**src/rtl/tcp_tx_arbiter.sv**
```systemverilog
// -----------------------------------------------------------------------------
// tcp_tx_arbiter
//
// Purpose:
//   Shares one tcp_to_stream TCP transmit converter between NUM_SRC segment
//   producers (data TX engine, pure-ACK generator, ...). One requester is
//   granted at a time and keeps the grant from header acceptance until the
//   final payload beat, or until header acceptance for header-only segments.
//   While granted, the winner's header and data handshakes are muxed
//   combinationally onto the converter-side ports.
//
// Configuration macro:
//   TCP_TX_ARB_STRICT_PRIO_EN - when defined, fixed priority (lowest index
//                               wins) replaces round-robin and the
//                               round-robin pointer is not built.
//
// Ports:
//   clk, rst                   clock; asynchronous active-high reset
//   src_arb_hdr_val            per-source header valid
//   src_arb_src_ip_addr        per-source source IP (slice i = source i)
//   src_arb_dst_ip_addr        per-source destination IP
//   src_arb_tcp_len            per-source TCP header + payload length (bytes)
//   src_arb_tcp_hdr            per-source packed tcp_pkt_hdr_t
//   arb_src_hdr_rdy            per-source header ready
//   src_arb_data_val/_data/_data_last/_data_padbytes   per-source data beat
//   arb_src_data_rdy           per-source data ready
//   arb_dst_hdr_val ... dst_arb_hdr_rdy   header channel to converter
//   arb_dst_data_val ... dst_arb_data_rdy data channel to converter
//   arb_grant_oh               registered one-hot grant, zero when idle
//   arb_busy                   high whenever the FSM is not IDLE
// -----------------------------------------------------------------------------

package tcp_tx_arbiter_pkg;

  localparam int IP_ADDR_W       = 32;
  localparam int TOT_LEN_W       = 16;
  localparam int MAC_INTERFACE_W = 256;
  localparam int MAC_PADBYTES_W  = $clog2(MAC_INTERFACE_W / 8);

  typedef struct packed {
    logic [15:0] src_port;
    logic [15:0] dst_port;
    logic [31:0] seq_num;
    logic [31:0] ack_num;
    logic [3:0]  raw_data_offset;
    logic [2:0]  reserved;
    logic [8:0]  flags;
    logic [15:0] win_size;
    logic [15:0] chksum;
    logic [15:0] urg_ptr;
  } tcp_pkt_hdr_t;

  localparam int TCP_HDR_W = $bits(tcp_pkt_hdr_t);

  typedef enum logic [1:0] {
    ST_IDLE = 2'd0,
    ST_HDR  = 2'd1,
    ST_DATA = 2'd2
  } arb_state_e;

endpackage

module tcp_tx_arbiter
  import tcp_tx_arbiter_pkg::*;
#(
  parameter int NUM_SRC   = 2,
  parameter int SRC_IDX_W = $clog2(NUM_SRC)
) (
  input  logic                                       clk,
  input  logic                                       rst,

  input  logic [NUM_SRC-1:0]                         src_arb_hdr_val,
  input  logic [NUM_SRC-1:0][IP_ADDR_W-1:0]          src_arb_src_ip_addr,
  input  logic [NUM_SRC-1:0][IP_ADDR_W-1:0]          src_arb_dst_ip_addr,
  input  logic [NUM_SRC-1:0][TOT_LEN_W-1:0]          src_arb_tcp_len,
  input  logic [NUM_SRC-1:0][TCP_HDR_W-1:0]          src_arb_tcp_hdr,
  output logic [NUM_SRC-1:0]                         arb_src_hdr_rdy,

  input  logic [NUM_SRC-1:0]                         src_arb_data_val,
  input  logic [NUM_SRC-1:0][MAC_INTERFACE_W-1:0]    src_arb_data,
  input  logic [NUM_SRC-1:0]                         src_arb_data_last,
  input  logic [NUM_SRC-1:0][MAC_PADBYTES_W-1:0]     src_arb_data_padbytes,
  output logic [NUM_SRC-1:0]                         arb_src_data_rdy,

  output logic                                       arb_dst_hdr_val,
  output logic [IP_ADDR_W-1:0]                       arb_dst_src_ip_addr,
  output logic [IP_ADDR_W-1:0]                       arb_dst_dst_ip_addr,
  output logic [TOT_LEN_W-1:0]                       arb_dst_tcp_len,
  output logic [TCP_HDR_W-1:0]                       arb_dst_tcp_hdr,
  input  logic                                       dst_arb_hdr_rdy,

  output logic                                       arb_dst_data_val,
  input  logic                                       dst_arb_data_rdy,
  output logic [MAC_INTERFACE_W-1:0]                 arb_dst_data,
  output logic                                       arb_dst_data_last,
  output logic [MAC_PADBYTES_W-1:0]                  arb_dst_data_padbytes,

  output logic [NUM_SRC-1:0]                         arb_grant_oh,
  output logic                                       arb_busy
);

  arb_state_e             state_reg, state_nxt;
  logic [NUM_SRC-1:0]     grant_oh_reg, grant_oh_nxt;
  logic [SRC_IDX_W-1:0]   grant_idx_reg, grant_idx_nxt;
`ifndef TCP_TX_ARB_STRICT_PRIO_EN
  logic [SRC_IDX_W-1:0]   rr_ptr_reg, rr_ptr_nxt;
`endif

  logic                   win_found;
  logic [SRC_IDX_W-1:0]   win_idx;
  tcp_pkt_hdr_t           hdr_sel;
  logic [TOT_LEN_W-1:0]   payload_len;
  int                     cand;

  // NOTE: state registers use non-blocking assignments so every flop samples
  // the pre-edge value of its neighbours; blocking here would create
  // order-dependent simulation and a mismatch against the synthesized netlist.
  always_ff @(posedge clk or posedge rst) begin
    if (rst) begin
      state_reg     <= ST_IDLE;
      grant_oh_reg  <= '0;
      grant_idx_reg <= '0;
`ifndef TCP_TX_ARB_STRICT_PRIO_EN
      rr_ptr_reg    <= '0;
`endif
    end else begin
      state_reg     <= state_nxt;
      grant_oh_reg  <= grant_oh_nxt;
      grant_idx_reg <= grant_idx_nxt;
`ifndef TCP_TX_ARB_STRICT_PRIO_EN
      rr_ptr_reg    <= rr_ptr_nxt;
`endif
    end
  end

  assign arb_grant_oh = grant_oh_reg;
  assign arb_busy     = (state_reg != ST_IDLE);

  // Winner search: scan all sources starting at the pointer (round-robin) or
  // at index 0 (strict priority); the first requester found wins.
  always_comb begin
    win_found = 1'b0;
    win_idx   = '0;
    cand      = 0;
    for (int i = 0; i < NUM_SRC; i++) begin
`ifdef TCP_TX_ARB_STRICT_PRIO_EN
      cand = i;
`else
      cand = int'(rr_ptr_reg) + i;
      if (cand >= NUM_SRC) cand = cand - NUM_SRC;
`endif
      if (!win_found && src_arb_hdr_val[SRC_IDX_W'(cand)]) begin
        win_found = 1'b1;
        win_idx   = SRC_IDX_W'(cand);
      end
    end
  end

  // The payload length decides whether the segment is header-only.
  assign hdr_sel     = tcp_pkt_hdr_t'(src_arb_tcp_hdr[grant_idx_reg]);
  assign payload_len = src_arb_tcp_len[grant_idx_reg]
                     - TOT_LEN_W'({hdr_sel.raw_data_offset, 2'b00});

  // NOTE: every signal written below gets a default first, so no path through
  // the case statement leaves a value unassigned and no latch is inferred.
  always_comb begin
    state_nxt             = state_reg;
    grant_oh_nxt          = grant_oh_reg;
    grant_idx_nxt         = grant_idx_reg;
`ifndef TCP_TX_ARB_STRICT_PRIO_EN
    rr_ptr_nxt            = rr_ptr_reg;
`endif
    arb_src_hdr_rdy       = '0;
    arb_src_data_rdy      = '0;
    arb_dst_hdr_val       = 1'b0;
    arb_dst_src_ip_addr   = '0;
    arb_dst_dst_ip_addr   = '0;
    arb_dst_tcp_len       = '0;
    arb_dst_tcp_hdr       = '0;
    arb_dst_data_val      = 1'b0;
    arb_dst_data          = '0;
    arb_dst_data_last     = 1'b0;
    arb_dst_data_padbytes = '0;

    unique case (state_reg)
      ST_IDLE: begin
        if (win_found) begin
          grant_oh_nxt          = '0;
          grant_oh_nxt[win_idx] = 1'b1;
          grant_idx_nxt         = win_idx;
          state_nxt             = ST_HDR;
        end
      end

      ST_HDR: begin
        // A winner that drops hdr_val simply stalls here; no re-arbitration.
        arb_dst_hdr_val                 = src_arb_hdr_val[grant_idx_reg];
        arb_dst_src_ip_addr             = src_arb_src_ip_addr[grant_idx_reg];
        arb_dst_dst_ip_addr             = src_arb_dst_ip_addr[grant_idx_reg];
        arb_dst_tcp_len                 = src_arb_tcp_len[grant_idx_reg];
        arb_dst_tcp_hdr                 = hdr_sel;
        arb_src_hdr_rdy[grant_idx_reg]  = dst_arb_hdr_rdy;
        if (src_arb_hdr_val[grant_idx_reg] && dst_arb_hdr_rdy) begin
          if (payload_len == '0) begin
            state_nxt    = ST_IDLE;
            grant_oh_nxt = '0;
`ifndef TCP_TX_ARB_STRICT_PRIO_EN
            rr_ptr_nxt   = (int'(grant_idx_reg) == NUM_SRC - 1) ? '0
                                                                : grant_idx_reg + 1'b1;
`endif
          end else begin
            state_nxt = ST_DATA;
          end
        end
      end

      ST_DATA: begin
        arb_dst_data_val                = src_arb_data_val[grant_idx_reg];
        arb_dst_data                    = src_arb_data[grant_idx_reg];
        arb_dst_data_last               = src_arb_data_last[grant_idx_reg];
        arb_dst_data_padbytes           = src_arb_data_padbytes[grant_idx_reg];
        arb_src_data_rdy[grant_idx_reg] = dst_arb_data_rdy;
        if (src_arb_data_val[grant_idx_reg] && dst_arb_data_rdy &&
            src_arb_data_last[grant_idx_reg]) begin
          state_nxt    = ST_IDLE;
          grant_oh_nxt = '0;
`ifndef TCP_TX_ARB_STRICT_PRIO_EN
          rr_ptr_nxt   = (int'(grant_idx_reg) == NUM_SRC - 1) ? '0
                                                              : grant_idx_reg + 1'b1;
`endif
        end
      end

      default: begin
        state_nxt    = ST_IDLE;
        grant_oh_nxt = '0;
      end
    endcase
  end

endmodule
```
**config.mk**
```make
export PLATFORM = ihp-sg13g2
export DESIGN_NAME = tcp_tx_arbiter
export DESIGN_NICKNAME = d
export VERILOG_FILES = /design/src/rtl/tcp_tx_arbiter.sv
export SDC_FILE = /design/constraint.sdc
export NUM_CORES = 1
export LEC_CHECK = 0
export BUFFER_PORTS_ARGS = -buffer_cell sg13g2_buf_4
export CAP_MARGIN = 20
export CORE_AREA = 25 25 490 493
export CTS_BUF_LIST = sg13g2_buf_16
export DETAILED_ROUTE_END_ITERATION = 8
export DIE_AREA = 0 0 515 518
export PLACE_DENSITY = 0.3
export SYNTH_ARGS = -nofsm -noshare
export SYNTH_HDL_FRONTEND = slang
export SYNTH_SLANG_ARGS = --single-unit
```
**constraint.sdc**
```tcl
create_clock -name clk -period 1.1 [get_ports clk]
set_input_delay 0.22 -clock clk [delete_from_list [all_inputs] [get_ports clk]]
set_output_delay 0.22 -clock clk [all_outputs]
set_load 0.02 [all_outputs]
```
==> run metrics, run 1 <==
Period minus WS final 1440 ps; Synth cell types 29; Critical Path Source grant_idx_reg; vias in the first global route 20900; Max Freq 695 MHz; DP Cell Count 3542; initial cell density of the core 6.59%; Top FF cell, synth dfrbpq_1; # Taps 0; setup tns final -98060 ps; row count 123; post-layout util 24.9%; Iteration-0 DRC Markers 1270; hold_buf cts 0; Tcrit/Tclk final 131%; total gr overflow 0; RSZ-0062 raised after global routing true; Top-Level Pins 1523; Syn Area/Cell 8.13 um^2; final wirelength 258000 um; Hold Path Class reg -> reg; Tot Pwr 47.1 mW; CP endpoint kind register; CTS H-tree depth 1; cts bufs inserted 3; worst path arrival time 1420 ps; GPL Wtd Cong 0.687; CTS tree built; Slew headroom 88.8%; Max clock buf depth 2; dpl hpwl 246000 um; die height 518 um; pwr dens 878 nW/um^2; largest net degree at the start of global routing 9; YS warnings 1; pins over their fanout limit 0; Yosys reg bits 6; Mapped Nets 2762; Leak Pwr 10800 nW; Clk Latency, worst-skew pair 120 ps; Final setup viols 513; die area 267000 um^2; Reg clk slew, reported paths 20 ps; Vias 19800; Post-Syn Area 14200 um^2; # diodes 0; fin cells 3607; post-synthesis sequential area ratio 2.07%; Worst EP required 1080 ps; Slew @ Worst Pin 281 ps; DR WL/cell 71.5 um; Area growth syn-to-layout 277%; DRC viols 0; worst ir drop on vdd 0.0299 V; status finished with violations; Setup WS post-layout -339 ps; Worst setup SP type register; hold_sp arb_grant_oh[0]; initial antenna violation count 16; CORE AREA 216000 um^2; critical path peak fanout 7; Routed Antenna Nets 0; failing checks negative setup slack; Crit Path Category reg -> reg; first-pass GRT wire length 304000 um; die width 515 um; drt via density 5.49; Final Skew 0.257 ps; layout cell share with drive strength beyond 1 75.7%; input/output buffers 1522; clk sinks 6; Reg2Reg Launch Point grant_idx_reg; Initial DRT Pass Iterations 5; Synth Instances 1750; Nets 4621; fin. max-slew vios 0; root buffer cell buf_16; all-layer global routing usage 11.9%; Fin. Hold Viols 0; max-capacitance violation count 0
[through the flow]
stage	area, um^2	setup slack (ps)	hold slack, ps
CTS	47900	-346	333
detailed placement	42800	-608	321
global placement	42800	-400	329
floorplan	16400	19.7	290
global route	53700	-415	354
finish	53700	-339	336
[worst max-delay path: stages, from the launching register on]
cell      delay [ps]
dfrbpq_2         260
buf_16           120
buf_2             80
buf_2             80
mux2_1           190
a221oi_1         170
a21o_1           120
buf_4            100
o21ai_1           70
o21ai_1          110
[final cells by class]
cell class                 count  area, um^2
multi-input combinational   1568       16400
fill                       15400      162000
inverter                       6        39.9
clock buffer                   3         136
sequential                     6         299
timing repair buffer        2024       36800
[synth_stat cells, types with 3 or more instances]
| cell | count | area, um^2 |
|---|---|---|
| a21oi_1 | 503 | 4560 |
| buf_1 | 112 | 813 |
| nand2b_1 | 3 | 27.2 |
| and2_1 | 4 | 36.3 |
| buf_2 | 55 | 499 |
| inv_1 | 6 | 32.7 |
| a21o_1 | 3 | 38.1 |
| nor2_1 | 3 | 21.8 |
| xnor2_1 | 6 | 87.1 |
| dfrbpq_1 | 6 | 294 |
| o21ai_1 | 7 | 63.5 |
| nand3_1 | 3 | 27.2 |
| nand2_1 | 1011 | 7340 |
| nor3_1 | 6 | 54.4 |
[final timing paths]
kind	to	slack, ps	cells after the start
worst max-delay path	arb_grant_oh[1]	-340	9
worst min-delay path	arb_grant_oh[0]	340	2
worst max register to register	arb_grant_oh[1]	-340	9
worst min register to register	arb_grant_oh[0]	340	2
max in group asynchronous	rr_ptr_reg	640	2
min in group asynchronous	state_reg[1]	440	2
[logic make-up (layout without fill, tap and decap cells)]
family	Yosys count	after routing	share of synthesized area [%]
flip-flops	6	6	2.07
XOR/XNOR	8	8	0.816
multiplexers	2	2	0.255
AO/OA/AOI/OAI	515	515	33.0
AND/OR/NAND/NOR	1043	1043	53.9
buffers and inverters	176	2033	9.97
[cells in the final DEF, fill, tap and decap left out, drive strengths merged]
cell type  count
a21oi        503
and2           4
nor2           3
or2            1
o21ai          7
nand2b         3
nor3           7
nor4           4
a22oi          1
inv            6
dfrbpq         6
a21o           3
nand3          3
nand2       1011
and4           1
a221oi         1
nand4          2
mux2           2
xnor2          6
buf         2027
nor2b          2
xor2           2
or4            1
nand3b         1
[power breakdown]
part	internal, mW	switching, mW
clock network	0.395	0.0890
logic	24.7	21.4
registers	0.450	0.0743
[layer usage]
metal	global-route usage [%]	up-vias	wire length, um
Metal5	0.0378	-	496
Metal1	-	9403	-
Metal3	20.8	424	124000
Metal2	26.9	9930	129000
Metal4	0.272	38	4540
[what timing repair did]
item | CTS | global route
pin swaps | 132 | 190
endpoints found under the setup margin | 512 | 513
gates resized for setup | 600 | 629
setup buffers | 22 | 61
hold endpoints to repair | 0 | 0
No activity file was read; power rests on OpenSTA's default activity.
==> inputs of run 2 (changes only) <==
- CORE_AREA: 25 25 490 493 -> 25 25 495 498
- CTS_BUF_LIST: sg13g2_buf_16 -> sg13g2_buf_4
- DIE_AREA: 0 0 515 518 -> 0 0 520 523
- clock period: 1.1 -> 1.6 ns (I/O delays scaled with it)
==> run 2 against run 1 <==
The run now ends clean. Non-clock buffer count decreased by 65. Register-to-register slack improved by 490 ps. Critical endpoint is now arb_dst_tcp_hdr[64]. Combinational power decreased by 53%. Count of clock-buffer cells in the layout is the same. Worst hold slack lost 6.6 ps. Die area rose by 1.9%.
==> run metrics, run 2 (synthesis results as in run 1) <==
Hold Path Class reg -> reg; CTS tree built; crit-path max cell delay 200 ps (-60 ps); Setup WS post-layout 45.4 ps (+384 ps); final wirelength 244000 um (-5.2%); Final setup viols 0 (-100%); most common cell after layout, fill and taps aside buf_4; Final Hold Slack 330 ps (-6.57 ps); Fin. Hold Viols 0 (unchanged); total gr overflow 0 (unchanged); cts bufs inserted 3 (unchanged); DR WL/cell 69.0 um (-3.5%); input/output buffers 1522 (unchanged); Comb power frac 97.9% (about the same); pre-CTS WS -176 ps (+432 ps); Leak Pwr 11500 nW (+6.2%); Int Power 9.68 mW (-62%); largest net degree at the start of global routing 9 (unchanged); CTS H-tree depth 1 (unchanged); Cell Chain, Critical Path nand2b_2 -> buf_8 -> buf_8 -> buf_4 -> buf_4 -> a21oi_2 -> buf_2 -> buf_4; initial cell density of the core 6.47% (-0.13 points); Max Freq 643 MHz; Worst Path Buf+Inv 6 (+2); die width 520 um (+0.97%); worst path arrival time 1230 ps (-190 ps); fin cells 3544 (-1.7%); max-capacitance violation count 0 (unchanged); CORE AREA 220000 um^2 (+2.0%); slowest stage cell, crit path dfrbpq_1; CP endpoint kind primary output; initial antenna violation count 10 (-6); Top-Level Pins 1523 (unchanged); Max clock buf depth 2 (unchanged); fin. max-slew vios 0 (unchanged); Clk Latency, worst-skew pair 160 ps (+40 ps); Iteration-0 DRC Markers 1224 (-3.6%); status completed; pwr dens 529 nW/um^2 (-40%); Tcrit/Tclk final 97.2%; hold_buf cts 0 (unchanged); Switch Pwr 12.3 mW (-43%); root buffer cell buf_4; Slew @ Worst Pin 305 ps (+24.4 ps); GPL Wtd Cong 0.687 (about the same); worst ir drop on vdd 0.0130 V (-57%); Vias 19300 (-2.7%); Slew headroom 87.8% (-0.97 points); most frequent CP cell buf_4; setup tns final 0 ps (+98060 ps); DP Cell Count 3541 (-0.028%); most frequent cells in the layout buf_4 (1563), nand2_1 (983), a21oi_1 (363); Worst setup SP type register; Area growth syn-to-layout 192%; Worst EP required 1280 ps (+200 ps); drt via density 5.44 (-0.92%); vias in the first global route 20400 (-2.4%); die height 523 um (+0.97%); Reg clk slew, reported paths 40 ps (+20 ps); switching share of power 55.9% (+10 points); # Taps 0 (unchanged); dpl hpwl 234000 um (-4.7%); Period minus WS final 1550 ps; fill cell count 16500 (+7.3%); Initial DRT Pass Iterations 5 (unchanged); Nets 4556 (-1.4%); Clk pwr share 0.6% (-0.4 points); all-layer global routing usage 11.1% (-0.77 points); DRC viols 0 (unchanged); Routed Antenna Nets 0 (unchanged); CP delay by family, top buffers and inverters; RSZ-0062 raised after global routing true; die area 272000 um^2 (+1.9%); Final Skew 6.17 ps (+5.92 ps); clk sinks 6 (unchanged); Crit Path Category reg -> out; row count 124 (+0.81%); critical path peak fanout 8 (+1); fraction of power consumed by sequential logic 1.6% (+0.5 points); layout cell share with drive strength beyond 1 56.3% (-19 points); pins over their fanout limit 0 (unchanged); first-pass GRT wire length 291000 um (-4.2%)
run 2: worst register-to-register path, delay by kind of cell (launching register included):
family                 cells  stage delay (ps)
AO/OA/AOI/OAI              2              340
buffers and inverters      4              370
flip-flops                 1              210
multiplexers               1              180
AND/OR/NAND/NOR            2              220
run 2: power groups by stage:
stage	Sequential, mW	Combinational (mW)	Clock (mW)
floorplan	0.347	6.87	0
global placement	0.333	20.2	0
detailed placement	0.335	20.1	0
CTS	0.337	20.7	0.109
global route	0.350	23.0	0.121
finish	0.345	21.5	0.121
run 2: path summary, 6_finish.rpt:
kind | cells after the start | start | end | slack (ps)
worst max-delay path | 8 | state_reg[1] | arb_dst_tcp_hdr[64] | 50
worst min-delay path | 2 | arb_grant_oh[1] | arb_grant_oh[1] | 330
worst max register to register | 9 | grant_idx_reg | rr_ptr_reg | 150
worst min register to register | 2 | arb_grant_oh[1] | arb_grant_oh[1] | 330
max in group asynchronous | 2 | rst | arb_grant_oh[1] | 1050
min in group asynchronous | 2 | rst | state_reg[0] | 520
run 2: per-layer routing:
metal / track usage (%) / wire (um) / vias up
Metal2: 21.0 / 100000 / 9575
Metal4: 0.242 / 4010 / 20
Metal3: 22.9 / 140000 / 438
Metal5: 0 / 207 / -
Metal1: - / - / 9237
run 2: stage by stage:
step,total power [mW],instance area [um^2],util (%)
after floorplan,7.21,14200,-
after global placement,20.6,39500,17.9
after detailed placement,20.5,39500,17.9
after CTS,21.1,40100,18.2
after global routing,23.5,41500,18.9
final,22.0,41500,18.9
run 2: what timing repair did:
action / in CTS / in global routing
setup buffers: 0 / 8
pin swaps: 6 / 17
gates resized for setup: 133 / 240
setup endpoints to repair: 325 / 356
run 2: cell type report:
type	count	area, um^2	area share [%]
diodes	2	10.9	0.0262
multi-input cells	1568	13400	32.3
flip-flops and latches	6	298	0.717
clock buffers	3	43.5	0.105
repair buffers	1959	27700	66.8
inverters	6	38.1	0.0918
==> inputs of run 3 (changes only) <==
- BUFFER_PORTS_ARGS: -buffer_cell sg13g2_buf_4 -> -buffer_cell sg13g2_buf_2
==> run 3 against run 2 <==
Via count is 2.0% higher. Global-route usage fell by 0.35 points. Routed wire length fell by 2.5%. Count of clock-buffer cells in the layout stayed put. Critical path type unchanged. Largest power group unchanged.
==> run metrics, run 3 (synthesis results as in run 1) <==
status completed; Routed Antenna Nets 0 (unchanged); Metal3 wire len 132000 um (-5.7%); wl on Metal2 98800 um (-1.2%); most frequent cells in the layout buf_2 (1546), nand2_1 (953), a21oi_1 (290); pins over their fanout limit 0 (unchanged); Final setup viols 0 (unchanged); most common cell after layout, fill and taps aside buf_2; pwr dens 619 nW/um^2 (+17%); input/output buffers 1522 (unchanged); Leak Pwr 11700 nW (+2.0%); Tcrit/Tclk final 96.8% (-0.39 points); drt via density 5.59 (+2.8%); Comb power frac 97.8% (about the same); row count 124 (unchanged); crit-path max cell delay 210 ps (about the same); layout cell share with drive strength beyond 1 60.3% (+4.0 points); Slew @ Worst Pin 253 ps (-51.9 ps); Cell Chain, Critical Path nand2b_1 -> buf_8 -> buf_8 -> buf_8 -> buf_2 -> a21oi_1 -> buf_2 -> buf_2; die width 520 um (unchanged); worst ir drop on vdd 0.0133 V (+2.5%); Worst path depth 8 (unchanged); Initial DRT Pass Iterations 5 (unchanged); Fin. Hold Viols 0 (unchanged); first-pass GRT wire length 284000 um (-2.7%); Final Skew 5.31 ps (-0.866 ps); Slew headroom 89.9% (+2.1 points); Area growth syn-to-layout 148%; CORE AREA 220000 um^2 (unchanged); # Taps 0 (unchanged); initial cell density of the core 6.47% (unchanged); Top-Level Pins 1523 (unchanged); Worst Path Buf+Inv 6 (unchanged); largest net degree at the start of global routing 9 (unchanged); R2R cell count 9 (unchanged); critical path peak fanout 8 (unchanged); all-layer global routing usage 10.7% (-0.35 points); slowest stage cell, crit path dfrbpq_2; Int Power 9.05 mW (-6.5%); Vias 19700 (+2.0%); post-layout util 16.0% (-2.9 points); final wirelength 238000 um (-2.5%); vias in the first global route 20500 (+0.63%); DRC viols 0 (unchanged); die area 272000 um^2 (unchanged); switching share of power 58.4% (+2.6 points); setup tns final 0 ps (unchanged); max-capacitance violation count 0 (unchanged); Nets 4524 (-0.70%); DR WL/cell 67.8 um (-1.7%); Iteration-0 DRC Markers 1367 (+12%); Worst setup SP type register; cts bufs inserted 3 (unchanged); CTS tree built; worst path arrival time 1230 ps (about the same); Clk pwr share 0.6% (about the same); hold_sp arb_grant_oh[0]; CP endpoint kind primary output; Worst EP required 1280 ps (about the same); RSZ-0062 raised after global routing true; Period minus WS final 1550 ps (-6.27 ps); Max clock buf depth 2 (unchanged); dpl hpwl 226000 um (-3.3%); GPL Wtd Cong 0.710 (+3.3%); Switch Pwr 12.8 mW (+3.9%); Critical Path Source state_reg[1]; CP delay by family, top buffers and inverters; Tot Pwr 21.8 mW (-0.69%); Crit Path Category reg -> out; RR Endpoint rr_ptr_reg; fin area 35300 um^2 (-15%); fraction of power consumed by sequential logic 1.6% (about the same); root buffer cell buf_4; Max Freq 646 MHz (+0.40%); Hold Path Class reg -> reg; die height 523 um (unchanged); Reg2Reg Launch Point grant_idx_reg; fin. max-slew vios 0 (unchanged); Setup crit end arb_dst_src_ip_addr[21]; R2R Setup Slk 170 ps (+20 ps); clk sinks 6 (unchanged); Reg clk slew, reported paths 40 ps (about the same); wire length on Metal4 6230 um (+55%); initial antenna violation count 64 (+54); total gr overflow 0 (unchanged); Area after DPL 31100 um^2 (-21%); CTS H-tree depth 1 (unchanged); Clk Latency, worst-skew pair 160 ps (about the same)
[run 3: worst min path at each step]
stage | endpoint | slack, ps | depth (start not counted)
floorplan | grant_idx_reg | 290 | 2
global placement | arb_grant_oh[0] | 310 | 2
detailed placement | arb_grant_oh[0] | 300 | 2
CTS | arb_grant_oh[0] | 310 | 2
global route | arb_grant_oh[0] | 330 | 2
finish | arb_grant_oh[0] | 310 | 2
[run 3: metrics by stage]
step                instances  setup slack (ps)  hold WS [ps]
floorplan                1750               398           290
detailed placement       3522             -83.1           302
finish                   3516              51.7           307
CTS                      3520             -52.7           312
global placement         3520             -74.4           313
global route             3514             -45.3           335
[run 3: power groups by stage]
stage	combinational (mW)	sequential [mW]	clock, mW
5_1_grt	22.7	0.354	0.125
2_1_floorplan	6.87	0.347	0
3_5_place_dp	17.9	0.346	0
6_report	21.3	0.349	0.123
3_3_place_gp	18.0	0.346	0
4_1_cts	19.1	0.352	0.117
[run 3: area by class of cell]
type / instances / area (um^2)
inverters: 6 / 36.3
fillers: 16900 / 185000
repair buffers: 1927 / 21000
clock buffers: 3 / 43.5
multi-input cells: 1568 / 13900
flip-flops and latches: 6 / 299
diodes: 6 / 32.7
[run 3: metal layers]
metal / track usage (%) / vias to the layer above / share of wire, %
Metal1: - / 9180 / -
Metal4: 0.447 / 122 / 2.6
Metal3: 21.6 / 658 / 55
Metal5: 0.0444 / - / 0.49
Metal2: 20.6 / 9701 / 41
[run 3: timing repair]
item | CTS | global route
pin swaps | 17 | 44
hold buffers | 0 | 0
hold endpoints to repair | 0 | 0
gates resized for setup | 269 | 427
setup endpoints to repair | 389 | 390
setup buffers | 0 | 13
[run 3: worst min-delay path, delay by kind of cell, from the launching register on]
kind | cells | cell delay, ps
flip-flops | 1 | 180
AO/OA/AOI/OAI | 2 | 90
